### src/rtl/small_calc_ctrl_if.sv
// ============================================================================
// Module : small_calc_ctrl_if
// Brief  : Command and datapath-control bundle for the small-calculator controller.
// Rev    : 1.0  initial release
// ============================================================================
`default_nettype none

interface small_calc_ctrl_if;
  logic       go;
  logic       clr;
  logic [1:0] op;
  logic       acc;
  logic [1:0] s1;
  logic [1:0] wa;
  logic       we;
  logic [1:0] raa;
  logic [1:0] rab;
  logic       rea;
  logic       reb;
  logic [1:0] c;
  logic       s2;
  logic       busy;
  logic       done;

  modport master (
    output go, clr, op, acc,
    input  s1, wa, we, raa, rab, rea, reb, c, s2, busy, done
  );

  modport slave (
    input  go, clr, op, acc,
    output s1, wa, we, raa, rab, rea, reb, c, s2, busy, done
  );
endinterface

`default_nettype wire

### src/rtl/small_calc_ctrl.sv
// ============================================================================
// Module : small_calc_ctrl
// Brief  : Moore sequencer for the small-calculator datapath (load/exec/show).
// Rev    : 1.0  initial release
// ============================================================================
`default_nettype none

module small_calc_ctrl #(
  parameter logic [1:0] RA = 2'd0,
  parameter logic [1:0] RB = 2'd1,
  parameter logic [1:0] RR = 2'd2
) (
  input  wire logic        clk,
  input  wire logic        rst_n,
  small_calc_ctrl_if.slave cif
);

  typedef enum logic [3:0] {
    S_IDLE   = 4'd0,
    S_CLR0   = 4'd1,
    S_CLR1   = 4'd2,
    S_CLR2   = 4'd3,
    S_LOAD_A = 4'd4,
    S_LOAD_B = 4'd5,
    S_EXEC   = 4'd6,
    S_DONE   = 4'd7,
    S_SHOW   = 4'd8
  } state_t;

  state_t     r_state;
  state_t     w_next;
  logic [1:0] r_op;
  logic       r_acc;
  logic       r_res_valid;

  logic       w_rest;
  logic       w_take_clr;
  logic       w_take_go;
  logic       w_acc_go;

  // Commands are only honoured while resting; clr has priority over go.
  assign w_rest     = (r_state == S_IDLE) || (r_state == S_SHOW);
  assign w_take_clr = w_rest && cif.clr;
  assign w_take_go  = w_rest && !cif.clr && cif.go;
  assign w_acc_go   = w_take_go && cif.acc && r_res_valid;

  always_ff @(posedge clk or negedge rst_n) begin
    if (!rst_n) begin
      r_state     <= S_IDLE;
      r_op        <= 2'b00;
      r_acc       <= 1'b0;
      r_res_valid <= 1'b0;
    end else begin
      r_state <= w_next;
      if (w_take_go) begin
        r_op  <= cif.op;
        r_acc <= w_acc_go;
      end
      if (w_take_clr) begin
        r_res_valid <= 1'b0;
      end else if (r_state == S_EXEC) begin
        r_res_valid <= 1'b1;
      end
    end
  end

  always_comb begin
    w_next = r_state;
    unique case (r_state)
      S_IDLE, S_SHOW: begin
        if (w_take_clr)    w_next = S_CLR0;
        else if (w_acc_go) w_next = S_LOAD_B;
        else if (w_take_go) w_next = S_LOAD_A;
      end
      S_CLR0:   w_next = S_CLR1;
      S_CLR1:   w_next = S_CLR2;
      S_CLR2:   w_next = S_IDLE;
      S_LOAD_A: w_next = S_LOAD_B;
      S_LOAD_B: w_next = S_EXEC;
      S_EXEC:   w_next = S_DONE;
      S_DONE:   w_next = S_SHOW;
      default:  w_next = S_IDLE;
    endcase
  end

  logic [1:0] w_s1;
  logic [1:0] w_wa;
  logic       w_we;
  logic [1:0] w_raa;
  logic [1:0] w_rab;
  logic       w_rea;
  logic       w_reb;
  logic [1:0] w_c;
  logic       w_s2;
  logic       w_busy;
  logic       w_done;

  always_comb begin
    w_s1   = 2'b00;
    w_wa   = 2'b00;
    w_we   = 1'b0;
    w_raa  = 2'b00;
    w_rab  = 2'b00;
    w_rea  = 1'b0;
    w_reb  = 1'b0;
    w_c    = 2'b00;
    w_s2   = 1'b1;
    w_busy = 1'b0;
    w_done = 1'b0;
    unique case (r_state)
      S_CLR0, S_CLR1, S_CLR2: begin
        w_we   = 1'b1;
        w_s1   = 2'b10;
        w_busy = 1'b1;
        w_wa   = (r_state == S_CLR0) ? RA : ((r_state == S_CLR1) ? RB : RR);
      end
      S_LOAD_A: begin
        w_we   = 1'b1;
        w_s1   = 2'b00;
        w_wa   = RA;
        w_busy = 1'b1;
      end
      S_LOAD_B: begin
        w_we   = 1'b1;
        w_s1   = 2'b01;
        w_wa   = RB;
        w_busy = 1'b1;
      end
      S_EXEC: begin
        w_rea  = 1'b1;
        w_reb  = 1'b1;
        w_raa  = r_acc ? RR : RA;
        w_rab  = RB;
        w_c    = r_op;
        w_s1   = 2'b11;
        w_we   = 1'b1;
        w_wa   = RR;
        w_busy = 1'b1;
      end
      // Result is shown as R[RR] + 0: port B disabled reads zero.
      S_DONE, S_SHOW: begin
        w_rea  = 1'b1;
        w_raa  = RR;
        w_s2   = 1'b0;
        w_done = (r_state == S_DONE);
      end
      default: ;
    endcase
  end

  assign cif.s1   = w_s1;
  assign cif.wa   = w_wa;
  assign cif.we   = w_we;
  assign cif.raa  = w_raa;
  assign cif.rab  = w_rab;
  assign cif.rea  = w_rea;
  assign cif.reb  = w_reb;
  assign cif.c    = w_c;
  assign cif.s2   = w_s2;
  assign cif.busy = w_busy;
  assign cif.done = w_done;

endmodule

`default_nettype wire

### src/flat_wrapper.sv
// flat-port wrapper written by rule: the top's interface ports become plain ports
module small_calc_ctrl_flat 
#(
  parameter logic [1:0] RA = 2'd0,
  parameter logic [1:0] RB = 2'd1,
  parameter logic [1:0] RR = 2'd2
)
  (clk, rst_n, cif_go, cif_clr, cif_op, cif_acc, cif_s1, cif_wa, cif_we, cif_raa, cif_rab, cif_rea, cif_reb, cif_c, cif_s2, cif_busy, cif_done);
  small_calc_ctrl_if cif_i ();
  input  wire logic clk;
  input  wire logic rst_n;
  input wire logic [$bits(cif_i.go)-1:0] cif_go;
  input wire logic [$bits(cif_i.clr)-1:0] cif_clr;
  input wire logic [$bits(cif_i.op)-1:0] cif_op;
  input wire logic [$bits(cif_i.acc)-1:0] cif_acc;
  output wire logic [$bits(cif_i.s1)-1:0] cif_s1;
  output wire logic [$bits(cif_i.wa)-1:0] cif_wa;
  output wire logic [$bits(cif_i.we)-1:0] cif_we;
  output wire logic [$bits(cif_i.raa)-1:0] cif_raa;
  output wire logic [$bits(cif_i.rab)-1:0] cif_rab;
  output wire logic [$bits(cif_i.rea)-1:0] cif_rea;
  output wire logic [$bits(cif_i.reb)-1:0] cif_reb;
  output wire logic [$bits(cif_i.c)-1:0] cif_c;
  output wire logic [$bits(cif_i.s2)-1:0] cif_s2;
  output wire logic [$bits(cif_i.busy)-1:0] cif_busy;
  output wire logic [$bits(cif_i.done)-1:0] cif_done;
  assign cif_i.go = cif_go;
  assign cif_i.clr = cif_clr;
  assign cif_i.op = cif_op;
  assign cif_i.acc = cif_acc;
  assign cif_s1 = cif_i.s1;
  assign cif_wa = cif_i.wa;
  assign cif_we = cif_i.we;
  assign cif_raa = cif_i.raa;
  assign cif_rab = cif_i.rab;
  assign cif_rea = cif_i.rea;
  assign cif_reb = cif_i.reb;
  assign cif_c = cif_i.c;
  assign cif_s2 = cif_i.s2;
  assign cif_busy = cif_i.busy;
  assign cif_done = cif_i.done;
  small_calc_ctrl #(.RA(RA), .RB(RB), .RR(RR)) u_core (.clk(clk), .rst_n(rst_n), .cif(cif_i));
endmodule
### config.mk
export PLATFORM = asap7
export DESIGN_NAME = small_calc_ctrl_flat
export DESIGN_NICKNAME = d
export VERILOG_FILES = /design/src/rtl/small_calc_ctrl_if.sv /design/src/rtl/small_calc_ctrl.sv /design/src/flat_wrapper.sv
export SDC_FILE = /design/constraint.sdc
export NUM_CORES = 1
export LEC_CHECK = 0
export BUFFER_PORTS_ARGS = -buffer_cell BUFx2_ASAP7_75t_R
export CAP_MARGIN = 15
export CORE_MARGIN = 1
export CORE_UTILIZATION = 50
export CORNER = BC
export CTS_CLUSTER_SIZE = 12
export DETAILED_ROUTE_END_ITERATION = 8
export GPL_ROUTABILITY_DRIVEN = 0
export PLACE_DENSITY = 0.79
export SKIP_CTS_REPAIR_TIMING = 1
export SYNTH_ARGS = -nofsm -noshare
export SYNTH_HDL_FRONTEND = slang
export SYNTH_SLANG_ARGS = --single-unit
### constraint.sdc
# times in ps, capacitances in fF
create_clock -name clk -period 180 [get_ports clk]
set_clock_uncertainty 15 [all_clocks]
set_input_delay 36 -clock clk [delete_from_list [all_inputs] [get_ports clk]]
set_output_delay 36 -clock clk [all_outputs]
set_load 5 [all_outputs]
# Word level (Yosys, flattened, before mapping)

Index checks and enable logic that the tools add are counted.

Register bits after elaboration: 8
Word-level logic and storage cells: 46
Bits of input ports: 7
Output and inout port bits: 16

Reduce and logical (&&, ||, !) cells: 14
Mux-type cells: 19
Equality and inequality tests: 9

Operator list:

| kind                                                   | number |
|---|---|
| one-hot mux 4 bit (7 select lines)                     | 1 |
| == test 4 x 3 -> 1 bit (second input constant)         | 4 |
| two-way mux 4 bit                                      | 3 |
| one-hot mux 2 bit (3 select lines)                     | 2 |
| == test 4 x 2 -> 1 bit (second input constant)         | 2 |
| two-way mux 1 bit                                      | 8 |
| two-way mux 2 bit                                      | 4 |
| OR reduction 3 bit                                     | 2 |
| OR reduction 6 bit                                     | 1 |
| logical AND 1 bit                                      | 5 |
| == test 4 x 1 -> 1 bit (second input constant)         | 1 |
| == test 4 bit (second input constant)                  | 1 |
| zero test 4 bit                                        | 1 |
| inequality test 4 x 1 -> 1 bit (second input constant) | 1 |
| one-hot mux 2 bit (2 select lines)                     | 1 |
| OR reduction 2 bit                                     | 2 |
| nonzero test 2 bit                                     | 1 |
| zero test 1 bit                                        | 1 |
| logical OR 1 bit                                       | 1 |

# Longest topological paths before layout

Gate-level depths: netlist (run 1).

Depth after elaboration: 9
Depth in mapped cells: 4
Depth with buffers taken out: 4

# Worst setup path before layout (run 1)

OpenSTA, ideal clock, no wires.

Path type: reg2out
Start: register u_core.r_state[1]
End: output port cif_we
Stages on the path, launching flop included: 5
Buffers on the path: 2
Arrival time: 146.0 ps
Slack: -17.0 ps
Required time: 129.0 ps
Cell sequence: DFFASRHQNx1 > BUFx6f > NAND3x2 > AND3x1 > BUFx2

Cells in the longest elaborated chain, start to end: 3
Elaborated cells on any way between the ends: 8
Classes of those cells: eq/ne (6); mux (1); reduce/logical (1)

Ends and longest elaborated chain:

| element                                        | RTL line              | source |
|---|---|---|
| start: declaration                             | small_calc_ctrl.sv:30 | `state_t r_state;` |
| start signal: assignment                       | small_calc_ctrl.sv:54 | `r_state <= w_next;` |
| == test 4 x 2 -> 1 bit (tied with other cells) | n/a                   |  |
| OR reduction 6 bit (no source line) *          | n/a                   |  |
| two-way mux 1 bit *                            | n/a                   |  |
| end: declaration                               | flat_wrapper.sv:18    | `output wire logic [$bits(cif_i.we)-1:0] cif_we;` |

Mark *: on every way between the ends. The rest lies on a longest branch, timed or not.

# Final worst setup path (run 1)

Start: register u_core.r_state[2]
End: output port cif_raa[1]

Cells in the longest elaborated chain, start to end: 3
Elaborated cells on any way between the ends: 5
Classes of those cells: eq/ne (3); mux (1); reduce/logical (1)

Ends and longest elaborated chain:

| element                                                 | RTL line               | source |
|---|---|---|
| == test 4 x 3 -> 1 bit or == test 4 bit (tied branches) | small_calc_ctrl.sv:110 | `unique case (r_state)` |
| OR reduction 2 bit                                      | small_calc_ctrl.sv:110 |  |
| one-hot mux 2 bit (2 select lines) *                    | small_calc_ctrl.sv:110 |  |
| end: declaration                                        | flat_wrapper.sv:19     | `output wire logic [$bits(cif_i.raa)-1:0] cif_raa;` |

Marks and branches as above.

==> results by group, run 1 <==
Run status
  • Outcome: finished, violations left
  • Failing checks: setup timing

GRT
  • Top Usage Layer GRT: M2
  • Grt total ovfl: 0
  • M2 usage: 0.125
  • GRT Total Usage: 0.0620
  • Global-route wire length before repair: 285 um
  • Largest net degree at the start of global routing: 12
  • GR M3 Demand/Resource: 0.123
  • M4 Usage GRT: 0.0278
  • Vias in the first global route: 693

Die
  • Row cnt: 15
  • Die area: 39.0 um2
  • Initial Util: 0.527
  • Die H: 6.24 um
  • Core area: 17.1 um2
  • I/O pin count: 23
  • Die W: 6.24 um

Route
  • Routed Antenna Nets: 0
  • Wire per inst: 1.41 um
  • First DRT Iteration DRCs: 4
  • Post-route DRC: 0
  • Final WL: 197 um
  • Routed wl M4: 21 um
  • M2 wire length: 68 um
  • WL M3: 98 um
  • Via density: 5.43
  • Drt pass-1 iters: 2
  • Vias: 760

Clocking
  • CTS tree: built
  • Worst-Skew Late Latency: 28 ps
  • CTS sink cnt: 8
  • Clk root buf: BUFx2
  • CTS clk-pin slew, worst paths: 11 ps
  • CTS Buf Count: 3
  • Clock H-tree levels: 1
  • Clk buf depth: 2

Final layout
  • Fraction of layout cells with a size suffix above 1: 0.573
  • Commonest non-fill, non-tap cell in the layout: BUFx6f
  • Final core occ: 0.830
  • Diode count: 0
  • Commonest non-fill, non-tap cells in the layout: BUFx6f, BUFx3, BUFx2
  • Final #Nets: 119
  • Area grow syn2layout: 57.4%

Logic synthesis
  • Synth Area per Inst: 0.132 um2
  • YS warnings: 1
  • Cell Area, Synth: 9.00 um2
  • Yosys cell types: 28
  • Seq cells post-synth: 8
  • Mapped Cells: 68
  • Register area share after synthesis: 0.337

Pwr
  • Clock share of power: 0.055
  • P_sw: 0.332 mW
  • Leakage: 9.38 nW
  • Worst IR drop on VDD: 20.2 mV
  • Net Sw Frac: 0.413
  • Logic pwr share: 0.776
  • Pint: 0.472 mW
  • Cell area power density: 56800 nW/um2
  • Sequential power share: 0.169

Timing
  • Minimum clock period: 220 ps
  • RSZ-0062 raised after global routing: true
  • Worst Max-Slew Pin Slew: 47.1 ps
  • FMAX: 4.54 GHz
  • Final Hold Vio Count: 0
  • PnR worst setup slack: -40.0 ps
  • Pins Over Slew Limit: 0
  • Fin Setup TNS: -509 ps
  • Slew margin rel.: 0.853
  • Final count of negative-setup-slack endpoints: 17
  • Final period utilization: 1.22

Worst setup path
  • CP arrival: 169 ps
  • CP Data Required Time: 129 ps
  • Critical path class: reg2out
  • Startpoint Class: register
  • CP endpoint kind: primary output
  • CP Max Fanout: 5

Placed design
  • Post-DP HPWL: 152 um
  • Port bufs: 20
  • DP Worst Slack: -14.5 ps

Flow run
  • Max-cap violations: 0

Min path
  • Hold crit path type: in2async
==> cell type report <==
class	instances	area, um2
Clock buffer	3	0.219
Fill cell	72	2.90
Inverter	11	0.554
Multi-Input combinational cell	39	4.56
Sequential cell	8	3.03
Tap cell	30	0.875
Tie cell	10	0.437
Timing Repair Buffer	39	4.48
==> kinds of logic after synthesis <==
logic type / synth area share
AOI/OAI and AO/OA: 0.178
xor gates and xnor gates: 0.0357
buffers and inverters: 0.162
DFF: 0.337
other: 0.00972
and+or+nand+nor: 0.277
==> power groups by stage <==
stage | clock (mW) | sequential (mW) | combinational [mW]
after floorplan | 0 | 0.138 | 0.384
after global placement | 0 | 0.136 | 0.510
after detailed placement | 0 | 0.137 | 0.514
after CTS | 0.0449 | 0.136 | 0.515
after global routing | 0.0476 | 0.137 | 0.642
final | 0.0446 | 0.136 | 0.624
==> final timing paths <==
path                              startpoint                 to  slack, ps  cells after the start
setup / recovery           u_core.r_state[2]         cif_raa[1]        -40                      4
hold reg to reg                 u_core.r_acc       u_core.r_acc         26                      1
min in group clk                      cif_go  u_core.r_state[3]         12                      3
setup reg to reg           u_core.r_state[2]       u_core.r_acc        -16                      6
hold / removal                         rst_n  u_core.r_state[1]          1                      2
max in group asynchronous              rst_n  u_core.r_state[3]        137                      2
==> state kept, by name, summed over array words and instances, names as in the netlist <==
signal              count
u_core.r_acc            1
u_core.r_state          4
u_core.r_res_valid      1
u_core.r_op             2
==> cells in the mapped netlist <==
cell type    n  area, um2
XOR2x2       2      0.321
OAI21x1      2      0.233
NOR3x1       1      0.160
OA21x2       4      0.408
AND3x1       8      0.700
NAND2x1      3      0.262
NAND3x2      1      0.292
TIEHIx1      1     0.0437
AND4x2       1      0.117
OR3x1        1     0.0875
INVx4        1     0.0875
DFFASRHQNx1  8       3.03
AND2x2       3      0.262
INVx2        1     0.0583
AO221x2      1      0.160
BUFx6f       2      0.292
TIELOx1      1     0.0437
OA211x2      2      0.233
OA31x2       1      0.219
OAI22x1      1      0.146
INVx1        9      0.394
OR4x1        4      0.408
BUFx12f      1      0.262
AOI21x1      1      0.117
AO21x1       1     0.0875
OR2x2        1     0.0875
OR5x1        1      0.117
BUFx2        5      0.365
==> stage by stage <==
stage	power (mW)	cell area [um2]	hold WS (ps)	std cells
after floorplan	0.522	9.36	4.10	76
after global placement	0.646	12.4	23.3	134
after detailed placement	0.652	12.4	24.5	134
after CTS	0.696	12.6	-10.2	137
after global routing	0.827	14.2	1.64	140
final	0.805	14.2	1.36	140
==> critical path: stages, from the launching register on <==
cell         delay (ps)
DFFASRHQNx1          59
INVx4                11
AND4x2               30
AO221x2              26
BUFx6f               14
==> layer usage <==
metal / part of all wire / vias up
M4: 0.11 / 14
M6: 0 / 0
M7: 0 / -
M1: - / 298
M3: 0.50 / 50
M2: 0.35 / 398
M5: 0.041 / 0
(Power assumes the default switching activity.)
==> inputs of run 2 (changes only) <==
HOLD_SLACK_MARGIN = 10.0   (was unset)
==> results by group, run 2 (synthesized netlist as in run 1, its figures left out) <==
Worst setup path
  • Reg2reg start: u_core.r_state[2]
  • Startpoint Class: register
  • Worst setup startpoint: u_core.r_state[2]
  • Reg2reg end: u_core.r_acc
  • R2r setup slk: -16 ps (about the same)
  • CP endpoint kind: primary output
  • R2R depth: 6 (unchanged)
  • Critical path class: reg2out
  • CP Data Required Time: 129 ps (about the same)
  • CP arrival: 169 ps (about the same)
  • CP Max Fanout: 5 (unchanged)

GRT
  • Largest net degree at the start of global routing: 12 (unchanged)
  • GRT Total Usage: 0.0620 (unchanged)
  • Global-route wire length before repair: 285 um (unchanged)
  • Vias in the first global route: 693 (unchanged)
  • Grt total ovfl: 0 (unchanged)

Timing
  • Worst Max-Slew Pin Slew: 47.3 ps (+0.208 ps)
  • Final period utilization: 1.22 (about the same)
  • RSZ-0062 raised after global routing: true
  • FMAX: 4.55 GHz (about the same)
  • PnR worst setup slack: -39.9 ps (+0.114 ps)
  • Final count of negative-setup-slack endpoints: 17 (unchanged)
  • Pins Over Slew Limit: 0 (unchanged)
  • Final Hold Vio Count: 0 (unchanged)
  • Slew margin rel.: 0.852 (about the same)
  • Fin Setup TNS: -510 ps (-0.502 ps)
  • Minimum clock period: 220 ps (-0.114 ps)
  • Smallest hold slack: 13.0 ps (+11.7 ps)

Final layout
  • Final cell count without fillers: 142 (+1.4%)
  • Sequential cell area: 3.03 um2 (unchanged)
  • Commonest non-fill, non-tap cell in the layout: BUFx6f
  • Fraction of layout cells with a size suffix above 1: 0.580 (+0.00763)
  • Multi-input gate area: 4.56 um2 (unchanged)
  • Diode count: 0 (unchanged)
  • Top reg by flops: u_core.r_state
  • Final #Nets: 121 (+1.7%)
  • Final instance area: 14.3 um2 (+1.0%)
  • Commonest non-fill, non-tap cells in the layout: BUFx6f, BUFx2, BUFx3
  • Final core occ: 0.838 (+0.00855)
  • Max reg flops: 4 (unchanged)
  • Biggest regs: u_core.r_state: 4 flops, u_core.r_op: 2 flops
  • Area grow syn2layout: 59.0%
  • Fill count: 68 (-5.6%)

Clocking
  • CTS sink cnt: 8 (unchanged)
  • CTS tree: built
  • CTS clk-pin slew, worst paths: 11 ps (about the same)
  • Worst-Skew Late Latency: 28 ps (about the same)
  • CTS Buf Count: 3 (unchanged)
  • Clk buf depth: 2 (unchanged)
  • Clock H-tree levels: 1 (unchanged)
  • Clk root buf: BUFx2

Route
  • Routed Antenna Nets: 0 (unchanged)
  • M2 wire length: 66 um (-2.9%)
  • WL M3: 103 um (+5.1%)
  • Post-route DRC: 0 (unchanged)
  • Vias: 775 (+2.0%)
  • Routed wl M4: 23 um (+9.5%)
  • Drt pass-1 iters: 2 (unchanged)
  • Via density: 5.46 (+0.54%)
  • First DRT Iteration DRCs: 4 (unchanged)
  • Final WL: 201 um (+2.0%)
  • Wire per inst: 1.42 um (+0.59%)

Pwr
  • P_sw: 0.334 mW (+0.48%)
  • Net Sw Frac: 0.414 (+0.000793)
  • Sequential power share: 0.169 (about the same)
  • Logic pwr share: 0.776 (about the same)
  • Leakage: 9.47 nW (+0.93%)
  • Worst IR drop on VDD: 19.9 mV (-1.6%)
  • Pint: 0.473 mW (+0.15%)
  • Cell area power density: 56400 nW/um2 (-0.74%)
  • Clock share of power: 0.055 (about the same)
  • Final total power: 0.807 mW (+0.29%)

Die
  • I/O pin count: 23 (unchanged)
  • Core area: 17.1 um2 (unchanged)
  • Die area: 39.0 um2 (unchanged)
  • Initial Util: 0.527 (unchanged)
  • Die W: 6.24 um (unchanged)
  • Die H: 6.24 um (unchanged)
  • Row cnt: 15 (unchanged)

Placed design
  • Port bufs: 20 (unchanged)
  • Post-DP HPWL: 152 um (unchanged)
  • Placed cell count: 134 (unchanged)
  • DP Worst Slack: -14.5 ps (unchanged)
  • Placement Cell Area: 12.4 um2 (unchanged)

Min path
  • Hold crit path type: in2async

Run status
  • Outcome: finished, violations left
  • Failing checks: setup timing

Flow run
  • Max-cap violations: 0 (unchanged)
run 2: worst max path at each step:
stage          slack (ps)         end  depth (start not counted)
2_1_floorplan         -14  cif_raa[1]                          3
3_3_place_gp          -14      cif_s2                          5
3_5_place_dp          -15      cif_s2                          5
4_1_cts               -46      cif_s2                          5
5_1_grt               -45  cif_raa[1]                          5
6_report              -40  cif_raa[1]                          4
run 2: power groups by stage:
| stage | clock network, mW | logic (mW) | registers [mW] |
|---|---|---|---|
| after floorplan | 0 | 0.384 | 0.138 |
| after global placement | 0 | 0.510 | 0.136 |
| after detailed placement | 0 | 0.514 | 0.137 |
| after CTS | 0.0449 | 0.515 | 0.136 |
| after global routing | 0.0476 | 0.643 | 0.137 |
| final | 0.0446 | 0.626 | 0.136 |
run 2: area by class of cell:
class	instances	area share
multi-input cells	39	0.319
tie cells	10	0.0306
inverters	11	0.0387
well taps	30	0.0612
repair buffers	41	0.323
flip-flops and latches	8	0.212
clock buffers	3	0.0153
run 2: worst max-delay path: stages, from the launching register on:
cell and delay (ps):
DFFASRHQNx1 59, OR4x1 40, INVx2 9, AO221x2 18
BUFx6f 14
run 2: metal layers:
metal,global-route usage,vias to the layer above,part of all wire
M6,0,0,0
M4,0.0278,14,0.11
M7,0,-,0
M5,0.0297,0,0.035
M2,0.125,400,0.33
M3,0.123,59,0.51
M1,-,302,-
